[config.mk]
export PLATFORM = asap7
export DESIGN_NAME = uart_rx_push_flat
export DESIGN_NICKNAME = d
export VERILOG_FILES = /design/src/rtl/uart_rx_push_if.sv /design/src/rtl/uart_rx_push.sv /design/src/flat_wrapper.sv
export SDC_FILE = /design/constraint.sdc
export NUM_CORES = 1
export LEC_CHECK = 0
export ABC_AREA = 1
export BUFFER_PORTS_ARGS = -buffer_cell BUFx2_ASAP7_75t_R
export CAP_MARGIN = 15
export CORE_UTILIZATION = 35
export CORNER = BC
export DETAILED_ROUTE_END_ITERATION = 16
export GPL_TIMING_DRIVEN = 0
export PLACE_DENSITY = 0.59
export SYNTH_ARGS = -nofsm -noshare
export SYNTH_HDL_FRONTEND = slang
export SYNTH_SLANG_ARGS = --single-unit
[constraint.sdc]
# times in ps, capacitances in fF
create_clock -name clk -period 420 [get_ports clk]
set_input_delay 21 -clock clk [delete_from_list [all_inputs] [get_ports clk]]
set_output_delay 21 -clock clk [all_outputs]
set_load 1 [all_outputs]
[src/rtl/uart_rx_push_if.sv]
// FIFO write-port bundle between the UART receiver (master) and the byte FIFO (slave).
interface uart_rx_push_if;
  logic       w_en;
  logic [7:0] wr_data;
  logic       q_full;

  modport master (output w_en, output wr_data, input q_full);
  modport slave  (input w_en, input wr_data, output q_full);
endinterface

[src/rtl/uart_rx_push.sv]
// 8N1 UART receiver that pushes each good byte into a downstream FIFO.
// Overrun and framing errors are reported through sticky flags.
module uart_rx_push #(
  parameter int CLK_FREQ = 50_000_000,
  parameter int BAUD     = 115200
) (
  input  logic                  clk,
  input  logic                  rst_n,
  input  logic                  RX,
  input  logic                  clr_err,
  uart_rx_push_if.master        fifo,
  output logic                  rx_busy,
  output logic                  overrun,
  output logic                  frame_err
);

  localparam int BAUD_DIV = CLK_FREQ / BAUD;
  localparam int HALF_DIV = BAUD_DIV / 2;
  localparam int CNT_W    = $clog2(BAUD_DIV + 1);

  localparam logic [CNT_W-1:0] BAUD_LD = CNT_W'(BAUD_DIV);
  localparam logic [CNT_W-1:0] HALF_LD = CNT_W'(HALF_DIV);
  localparam logic [CNT_W-1:0] CNT_ONE = CNT_W'(1);

  typedef enum logic [2:0] {IDLE, START, DATA, STOP, WAIT_IDLE} state_t;

  state_t           state_q;
  logic             sync1_q, rx_s_q;
  logic [CNT_W-1:0] cnt_q;
  logic [3:0]       bit_q;
  logic [7:0]       shift_q;
  logic             w_en_q;
  logic [7:0]       wr_data_q;
  logic             busy_q, ovr_q, fe_q;
  logic             tick;

  // The sample fires on the cycle the count would reach zero, so a load of N
  // gives a spacing of exactly N cycles between samples.
  assign tick = (cnt_q <= CNT_ONE);

  always_ff @(posedge clk or negedge rst_n) begin
    if (!rst_n) begin
      sync1_q   <= 1'b1;
      rx_s_q    <= 1'b1;
      state_q   <= IDLE;
      cnt_q     <= '0;
      bit_q     <= '0;
      shift_q   <= '0;
      w_en_q    <= 1'b0;
      wr_data_q <= 8'h00;
      busy_q    <= 1'b0;
      ovr_q     <= 1'b0;
      fe_q      <= 1'b0;
    end else begin
      sync1_q <= RX;
      rx_s_q  <= sync1_q;
      w_en_q  <= 1'b0;
      // Set events later in this block override the clear.
      if (clr_err) begin
        ovr_q <= 1'b0;
        fe_q  <= 1'b0;
      end
      case (state_q)
        IDLE: begin
          if (!rx_s_q) begin
            cnt_q   <= HALF_LD;
            state_q <= START;
            busy_q  <= 1'b1;
          end
        end
        START: begin
          if (tick) begin
            if (!rx_s_q) begin
              cnt_q   <= BAUD_LD;
              bit_q   <= '0;
              state_q <= DATA;
            end else begin
              state_q <= IDLE;
              busy_q  <= 1'b0;
            end
          end else begin
            cnt_q <= cnt_q - CNT_ONE;
          end
        end
        DATA: begin
          if (tick) begin
            shift_q <= {rx_s_q, shift_q[7:1]};
            cnt_q   <= BAUD_LD;
            bit_q   <= bit_q + 4'd1;
            if (bit_q == 4'd7) state_q <= STOP;
          end else begin
            cnt_q <= cnt_q - CNT_ONE;
          end
        end
        STOP: begin
          if (tick) begin
            if (rx_s_q) begin
              state_q <= IDLE;
              busy_q  <= 1'b0;
              if (fifo.q_full) begin
                ovr_q <= 1'b1;
              end else begin
                w_en_q    <= 1'b1;
                wr_data_q <= shift_q;
              end
            end else begin
              fe_q    <= 1'b1;
              state_q <= WAIT_IDLE;
            end
          end else begin
            cnt_q <= cnt_q - CNT_ONE;
          end
        end
        WAIT_IDLE: begin
          if (rx_s_q) begin
            state_q <= IDLE;
            busy_q  <= 1'b0;
          end
        end
        default: begin
          state_q <= IDLE;
          busy_q  <= 1'b0;
        end
      endcase
    end
  end

  assign fifo.w_en    = w_en_q;
  assign fifo.wr_data = wr_data_q;
  assign rx_busy      = busy_q;
  assign overrun      = ovr_q;
  assign frame_err    = fe_q;

endmodule
[src/flat_wrapper.sv]
// flat-port wrapper written by rule: the top's interface ports become plain ports
module uart_rx_push_flat 
#(
  parameter int CLK_FREQ = 50_000_000,
  parameter int BAUD     = 115200
)
  (clk, rst_n, RX, clr_err, rx_busy, overrun, frame_err, fifo_w_en, fifo_wr_data, fifo_q_full);
  uart_rx_push_if fifo_i ();
  input  logic clk;
  input  logic rst_n;
  input  logic RX;
  input  logic clr_err;
  output logic rx_busy;
  output logic overrun;
  output logic frame_err;
  output wire logic [$bits(fifo_i.w_en)-1:0] fifo_w_en;
  output wire logic [$bits(fifo_i.wr_data)-1:0] fifo_wr_data;
  input wire logic [$bits(fifo_i.q_full)-1:0] fifo_q_full;
  assign fifo_w_en = fifo_i.w_en;
  assign fifo_wr_data = fifo_i.wr_data;
  assign fifo_i.q_full = fifo_q_full;
  uart_rx_push #(.CLK_FREQ(CLK_FREQ), .BAUD(BAUD)) u_core (.clk(clk), .rst_n(rst_n), .RX(RX), .clr_err(clr_err), .fifo(fifo_i), .rx_busy(rx_busy), .overrun(overrun), .frame_err(frame_err));
endmodule
==> metrics.cfg, run 1 <==
[finish]
mostFrequentLayoutCell=INVx1
antennaDiodeCount=0
postLayoutCellArea_um2=39.9
most-common-layout-cells=43 x INVx1, 38 x DFFASRHQNx1, 38 x TIEHIx1, 33 x NAND2x1, 27 x NOR2x1
final_stage_net_count=315
final_layout_size_suffix_gt1_frac=0.190
layout-area-overhead-vs-synth_pct=17.2

[global_route]
globalRouteOverflowTotal=0
grtUsagem3=0.101
global_route_wire_length_before_repair_um=914
largest_net_degree_at_the_start_of_global_routing=39
first_global_vias=2027
global_route.usage.total=0.0505
global_route.peak_usage_layer=M2
m2_usage=0.115
gr-usage-m4=0.0154

[power_and_ir_drop]
clkPwrFrac=0.436
power_frac_comb=0.076
netSwitchingFraction=0.328
power.density_nw_per_um2=4210
power.net_switching_mw=0.0551
design_power_total_mw=0.168
internal-power_mw=0.113
worst_ir_drop_vdd_uv=1510
seq_power_share=0.488
leakagePower_nw=19.7

[die]
row_count=36
die_outline_width_um=11.9
die_height_um=11.9
start_util=0.356
core_um2=95.5
die-area_um2=141
num_io_pins=17

[clocking]
cts_tree=built
max-clock-path-buffers=2
clkSlewWorstSetupHoldPaths_ps=26
clk_root_buffer_cell=BUFx2
worstSkewPairLatency_ps=39
tritoncts.num_buffers=5
cts-htree-levels=2
clock_tree_sinks=38

[critical_path]
timing.critical_path.slowest_cell_delay_ps=62
critical-path-top-cell-by-count=NAND2x1
critPathMaxFanout=10
r2r_start=u_core.state_q[2]$_DFFE_PN0P_
family_with_the_most_delay_on_the_worst_path=simple AND/OR/NAND/NOR gates
launch_point_of_the_worst_path=u_core.state_q[2]$_DFFE_PN0P_
levels_on_crit_path=7
timing.critical_path.slowest_stage_cell=DFFASRHQNx1
critPathRequiredTime_ps=446
crit_path_end_kind=register
cp_num_buf_inv=2
cp-start-kind=register
worst-setup-path-type=register to register
reg2reg_setup_slack_ps=184
worst-r2r-cell-count=7
critical_path_arrival_ps=262
worstReg2RegEnd=u_core.shift_q[7]$_DFFE_PN0P_
crit_chain=NAND2x1, NOR2x1, INVx2, NOR2x2, BUFx3, NAND2x1, OA21x2

[detailed_routing]
wl_m4_um=22
detail_route.wirelength.m2_um=218
wl_per_cell_um=1.37
first_iteration_detailed_routing_drc_count=33
wl_um=522
drt_pre_antenna_iters=2
route.detailed.vias_per_inst=5.60
route.antenna.remaining_nets=0
m3_length_um=263
vias_after_detailed_routing=2140
detail_route.drc_violations=0

[place]
io_buffers=15
place_area_um2=38.8
dpl_wire_length_um=397
placement.setup.worst_slack_ps=191
finalWeightedCongestion=0.527

[timing]
post-route-min-period_ps=236
report.final.slew_viol_count=0
least_margin_pin_slew_ps=135
timing.max_slew.rel_slack=0.579
period_share=0.561
finalSetupViolCount=0
post-route-worst-setup-slack_ps=184
final.hold.worst_slack_ps=-1.84
timing.fmax_mhz=4240
finalClockSkew_ps=3.50
grt_setup_unrepaired=no
final_hold_viol_count=3
tns_ps=0

[min_path]
path_type_of_the_worst_min_delay_path=input port to async pin

[synth]
syn-instance-count=245
post_synth_instance_area_um2=34.0
synth.distinct_cells=23
synthesized_area_per_cell_um2=0.139
synthTopCellsByArea=DFFASRHQNx1 42%, OAI21x1 8.9%, NAND2x1 8.5%, NAND3x1 7.1%, NOR2x1 6.9%
ys_seq_area_frac=0.424
synth.top_cell.area_share=0.424
yosys_warning_count=1
synth.ff_latch_count=38
yosysTopAreaCell=DFFASRHQNx1

[run]
count_of_max_cap_constraint_violations=0

[status]
outcome=complete, but fails checks
violations=hold timing

## Yosys cell counts, drive strengths merged
library cell	n
NAND3	15
OAI21	26
NAND2	40
BUF	3
OR2	1
NOR2	30
XOR2	3
OAI22	2
OA21	2
AO21	13
AND2	8
NOR3	2
AND4	1
AOI211	1
AOI21	12
INV	46
DFFASRHQN	38
XNOR2	1
TIEHI	1
## timing repair
item,4_1_cts,5_1_grt
gates resized for setup,0,0
setup buffers,0,0
hold buffers,5,1
endpoints found under the hold margin,4,1
## power by group through the flow
stage	Sequential (mW)	Clock [mW]	Combinational, mW
CTS	0.0818	0.0752	0.0127
finish	0.0818	0.0730	0.0128
detailed placement	0.0846	0	0.0117
floorplan	0.0845	0	0.00772
global route	0.0818	0.0783	0.0138
global placement	0.0846	0	0.0116
## logic make-up (layout without fill, tap and decap cells)
group	after synthesis	in the layout	share of synthesized area
DFF	38	38	0.424
AOI/OAI and AO/OA	56	56	0.184
other	1	38	0.00129
buffers and inverters	49	77	0.0690
and+or+nand+nor	97	97	0.304
xor gates and xnor gates	4	4	0.0189
## metal layers
metal	part of all wire	vias to the layer above
M7	0	-
M1	-	853
M4	0.042	20
M3	0.50	52
M6	0	0
M5	0.034	0
M2	0.42	1215
## sequential cells by signal, summed over array words and instances (netlist names), 3 cells and up
register             cells
u_core.cnt_q             9
u_core.shift_q           8
u_core.fifo.wr_data      8
u_core.state_q           3
u_core.bit_q             4
## worst max path at each step
| stage | endpoint | slack, ps |
|---|---|---|
| 2_1_floorplan | u_core.shift_q[7]$_DFFE_PN0P_ | 208 |
| 3_3_place_gp | u_core.cnt_q[5]$_DFFE_PN0P_ | 191 |
| 3_5_place_dp | u_core.cnt_q[5]$_DFFE_PN0P_ | 191 |
| 4_1_cts | u_core.shift_q[7]$_DFFE_PN0P_ | 186 |
| 5_1_grt | u_core.shift_q[7]$_DFFE_PN0P_ | 176 |
| 6_report | u_core.shift_q[7]$_DFFE_PN0P_ | 184 |
## area by class of cell
class                      count  area (µm²)
fill                         514        55.7
multi-input combinational    157        17.2
sequential                    38        14.4
tap                           72        2.10
inverter                      46        2.06
tie                           38        1.66
timing repair buffer          21        1.53
clock buffer                   6       0.539
buffer                         3       0.292
clock inverter                 1      0.0729
## metrics by stage
| step | cells | utilization |
|---|---|---|
| after floorplan | 282 | - |
| after global placement | 369 | 0.406 |
| after detailed placement | 369 | 0.406 |
| after CTS | 381 | 0.417 |
| after global routing | 382 | 0.417 |
| final | 382 | 0.417 |
Note: power is estimated with default switching activity, not from simulation.
==> inputs of run 2 (changes only) <==
- clock period: 420 -> 230 ps (I/O delays scaled with it)
==> metrics.cfg, run 2 (same netlist as run 1, synthesis figures left out) <==
[timing]
finalClockSkew_ps=3.55  ; was 3.50 ps
tns_ps=0  ; unchanged
post-route-min-period_ps=221  ; was 236 ps
grt_setup_unrepaired=no  ; unchanged
final.hold.worst_slack_ps=-0.0341  ; was -1.84 ps
report.final.slew_viol_count=0  ; unchanged
period_share=0.963  ; was 0.561
finalSetupViolCount=0  ; unchanged
final_hold_viol_count=1  ; was 3
timing.max_slew.rel_slack=0.582  ; was 0.579
timing.fmax_mhz=4520  ; was 4240 MHz
least_margin_pin_slew_ps=134  ; was 135 ps

[global_route]
global_route_wire_length_before_repair_um=933  ; was 914 µm
first_global_vias=2076  ; was 2027
global_route.usage.total=0.0514  ; was 0.0505
globalRouteOverflowTotal=0  ; unchanged
largest_net_degree_at_the_start_of_global_routing=39  ; unchanged

[finish]
finish.cell_count_without_fillers=395  ; was 382
final_util=0.429  ; was 0.417
largest_register_ffs=9  ; unchanged
antennaDiodeCount=0  ; unchanged
most-common-layout-cells=43 x INVx1, 38 x DFFASRHQNx1, 38 x TIEHIx1, 33 x NAND2x1, 30 x BUFx2  ; was 43 x INVx1, 38 x DFFASRHQNx1, 38 x TIEHIx1, 33 x NAND2x1, 27 x NOR2x1
final_stage_net_count=328  ; was 315
final_layout_size_suffix_gt1_frac=0.226  ; was 0.190
max_flop_register=u_core.cnt_q  ; unchanged
mostFrequentLayoutCell=INVx1  ; unchanged
layout-area-overhead-vs-synth_pct=20.6  ; was 17.2%

[clocking]
worstSkewPairLatency_ps=39  ; about the same
tritoncts.num_buffers=5  ; unchanged
cts_tree=built  ; unchanged
max-clock-path-buffers=2  ; unchanged
cts-htree-levels=2  ; unchanged
clk_root_buffer_cell=BUFx2  ; unchanged
clock_tree_sinks=38  ; unchanged
clkSlewWorstSetupHoldPaths_ps=26  ; about the same

[critical_path]
timing.critical_path.slowest_stage_cell=DFFASRHQNx1  ; unchanged
critical_path_arrival_ps=247  ; was 262 ps
crit_path_end_kind=register  ; unchanged
critical-path-top-cell-by-count=NAND2x1  ; unchanged
timing.critical_path.slowest_cell_delay_ps=55  ; was 62 ps
worst-setup-path-type=register to register  ; unchanged
crit_chain=NAND2x1, NOR2x1, NAND2x2, NOR2x2, BUFx3, NAND2x1, OA21x2  ; was NAND2x1, NOR2x1, INVx2, NOR2x2, BUFx3, NAND2x1, OA21x2
critPathRequiredTime_ps=256  ; was 446 ps
cp-start-kind=register  ; unchanged
critPathMaxFanout=10  ; unchanged

[detailed_routing]
drt_pre_antenna_iters=2  ; unchanged
wl_m4_um=20  ; was 22 µm
vias_after_detailed_routing=2182  ; was 2140
m3_length_um=268  ; was 263 µm
detail_route.drc_violations=0  ; unchanged
detail_route.wirelength.m2_um=225  ; was 218 µm
first_iteration_detailed_routing_drc_count=23  ; was 33
route.antenna.remaining_nets=0  ; unchanged
route.detailed.vias_per_inst=5.52  ; was 5.60
wl_per_cell_um=1.35  ; was 1.37 µm
wl_um=532  ; was 522 µm

[power_and_ir_drop]
worst_ir_drop_vdd_uv=2830  ; was 1510 µV
power_frac_comb=0.080  ; was 0.076
netSwitchingFraction=0.328  ; about the same
design_power_total_mw=0.307  ; was 0.168 mW
clkPwrFrac=0.434  ; was 0.436
seq_power_share=0.486  ; was 0.488
power.net_switching_mw=0.101  ; was 0.0551 mW
leakagePower_nw=21.1  ; was 19.7 nW
internal-power_mw=0.206  ; was 0.113 mW
power.density_nw_per_um2=7490  ; was 4210 nW/µm²

[die]
die_height_um=11.9  ; unchanged
die_outline_width_um=11.9  ; unchanged
core_um2=95.5  ; unchanged
row_count=36  ; unchanged
die-area_um2=141  ; unchanged
start_util=0.356  ; unchanged
num_io_pins=17  ; unchanged

[min_path]
path_type_of_the_worst_min_delay_path=input port to async pin  ; unchanged

[status]
violations=hold timing  ; unchanged
outcome=complete, but fails checks  ; unchanged

[run]
count_of_max_cap_constraint_violations=0  ; unchanged

[place]
placedCellCount=369  ; unchanged
io_buffers=15  ; unchanged
finalWeightedCongestion=0.527  ; unchanged
dpl_wire_length_um=397  ; unchanged

[run 2: cell types whose count changed in the layout (fill, tap and decap cells not counted)]
| cell | before | now |
|---|---|---|
| NOR2x2 | 3 | 4 |
| NOR2x1 | 27 | 26 |
| BUFx3 | 2 | 11 |
| BUFx2 | 26 | 30 |
[run 2: path summary, 6_finish.rpt]
path	start	endpoint	slack [ps]	cells past startpoint
min	rst_n	u_core.fifo.w_en$_DFF_PN0_	-0.03	2
max in group asynchronous	rst_n	u_core.rx_s_q$_DFF_PN1_	168	2
min in group clk	RX	u_core.sync1_q$_DFF_PN1_	5	4
max reg2reg	u_core.cnt_q[1]$_DFFE_PN0P_	u_core.shift_q[7]$_DFFE_PN0P_	9	7
min reg2reg	u_core.sync1_q$_DFF_PN1_	u_core.rx_s_q$_DFF_PN1_	32	1
max	u_core.cnt_q[1]$_DFFE_PN0P_	u_core.shift_q[7]$_DFFE_PN0P_	9	7
[run 2: layout make-up]
type / count / area, µm²
tie cells: 38 / 1.66
flip-flops and latches: 38 / 14.4
multi-input cells: 157 / 17.3
fillers: 519 / 54.5
inverters: 46 / 2.06
repair buffers: 34 / 2.61
clock inverters: 1 / 0.0729
well taps: 72 / 2.10
plain buffers: 3 / 0.292
clock buffers: 6 / 0.539
[run 2: timing repair]
item / in CTS / in global routing
pin swaps: 1 / 1
endpoints found under the setup margin: 3 / 10
endpoints found under the hold margin: 48 / 0
setup buffers: 3 / 6
hold buffers: 10 / 0
gates resized for setup: 1 / 0
[run 2: critical path: cells and delay by family, from the launching register on]
family                 cells  cell delay (ps)
AOI/OAI and AO/OA          1               16
and+or+nand+nor            5              105
buffers and inverters      1               27
DFF                        1               55
[run 2: metal layers]
metal / global-route usage / up-vias / part of all wire
M6: 0 / 0 / 0
M3: 0.103 / 46 / 0.50
M5: 0.0157 / 0 / 0.034
M2: 0.117 / 1237 / 0.42
M4: 0.0157 / 20 / 0.038
M1: - / 879 / -
M7: 0 / - / 0
[run 2: metrics by stage]
step / setup WS, ps / cell area, µm²
floorplan: 18.0 / 35.6
global placement: 0.852 / 38.8
detailed placement: 0.572 / 38.8
CTS: 2.17 / 40.5
global route: 1.00 / 41.0
finish: 8.54 / 41.0
[run 2: power by group through the flow]
stage	Combinational, mW	Clock [mW]	Sequential, mW
floorplan	0.0141	0	0.154
global placement	0.0212	0	0.154
detailed placement	0.0213	0	0.154
CTS	0.0246	0.137	0.149
global route	0.0263	0.143	0.149
finish	0.0245	0.133	0.149
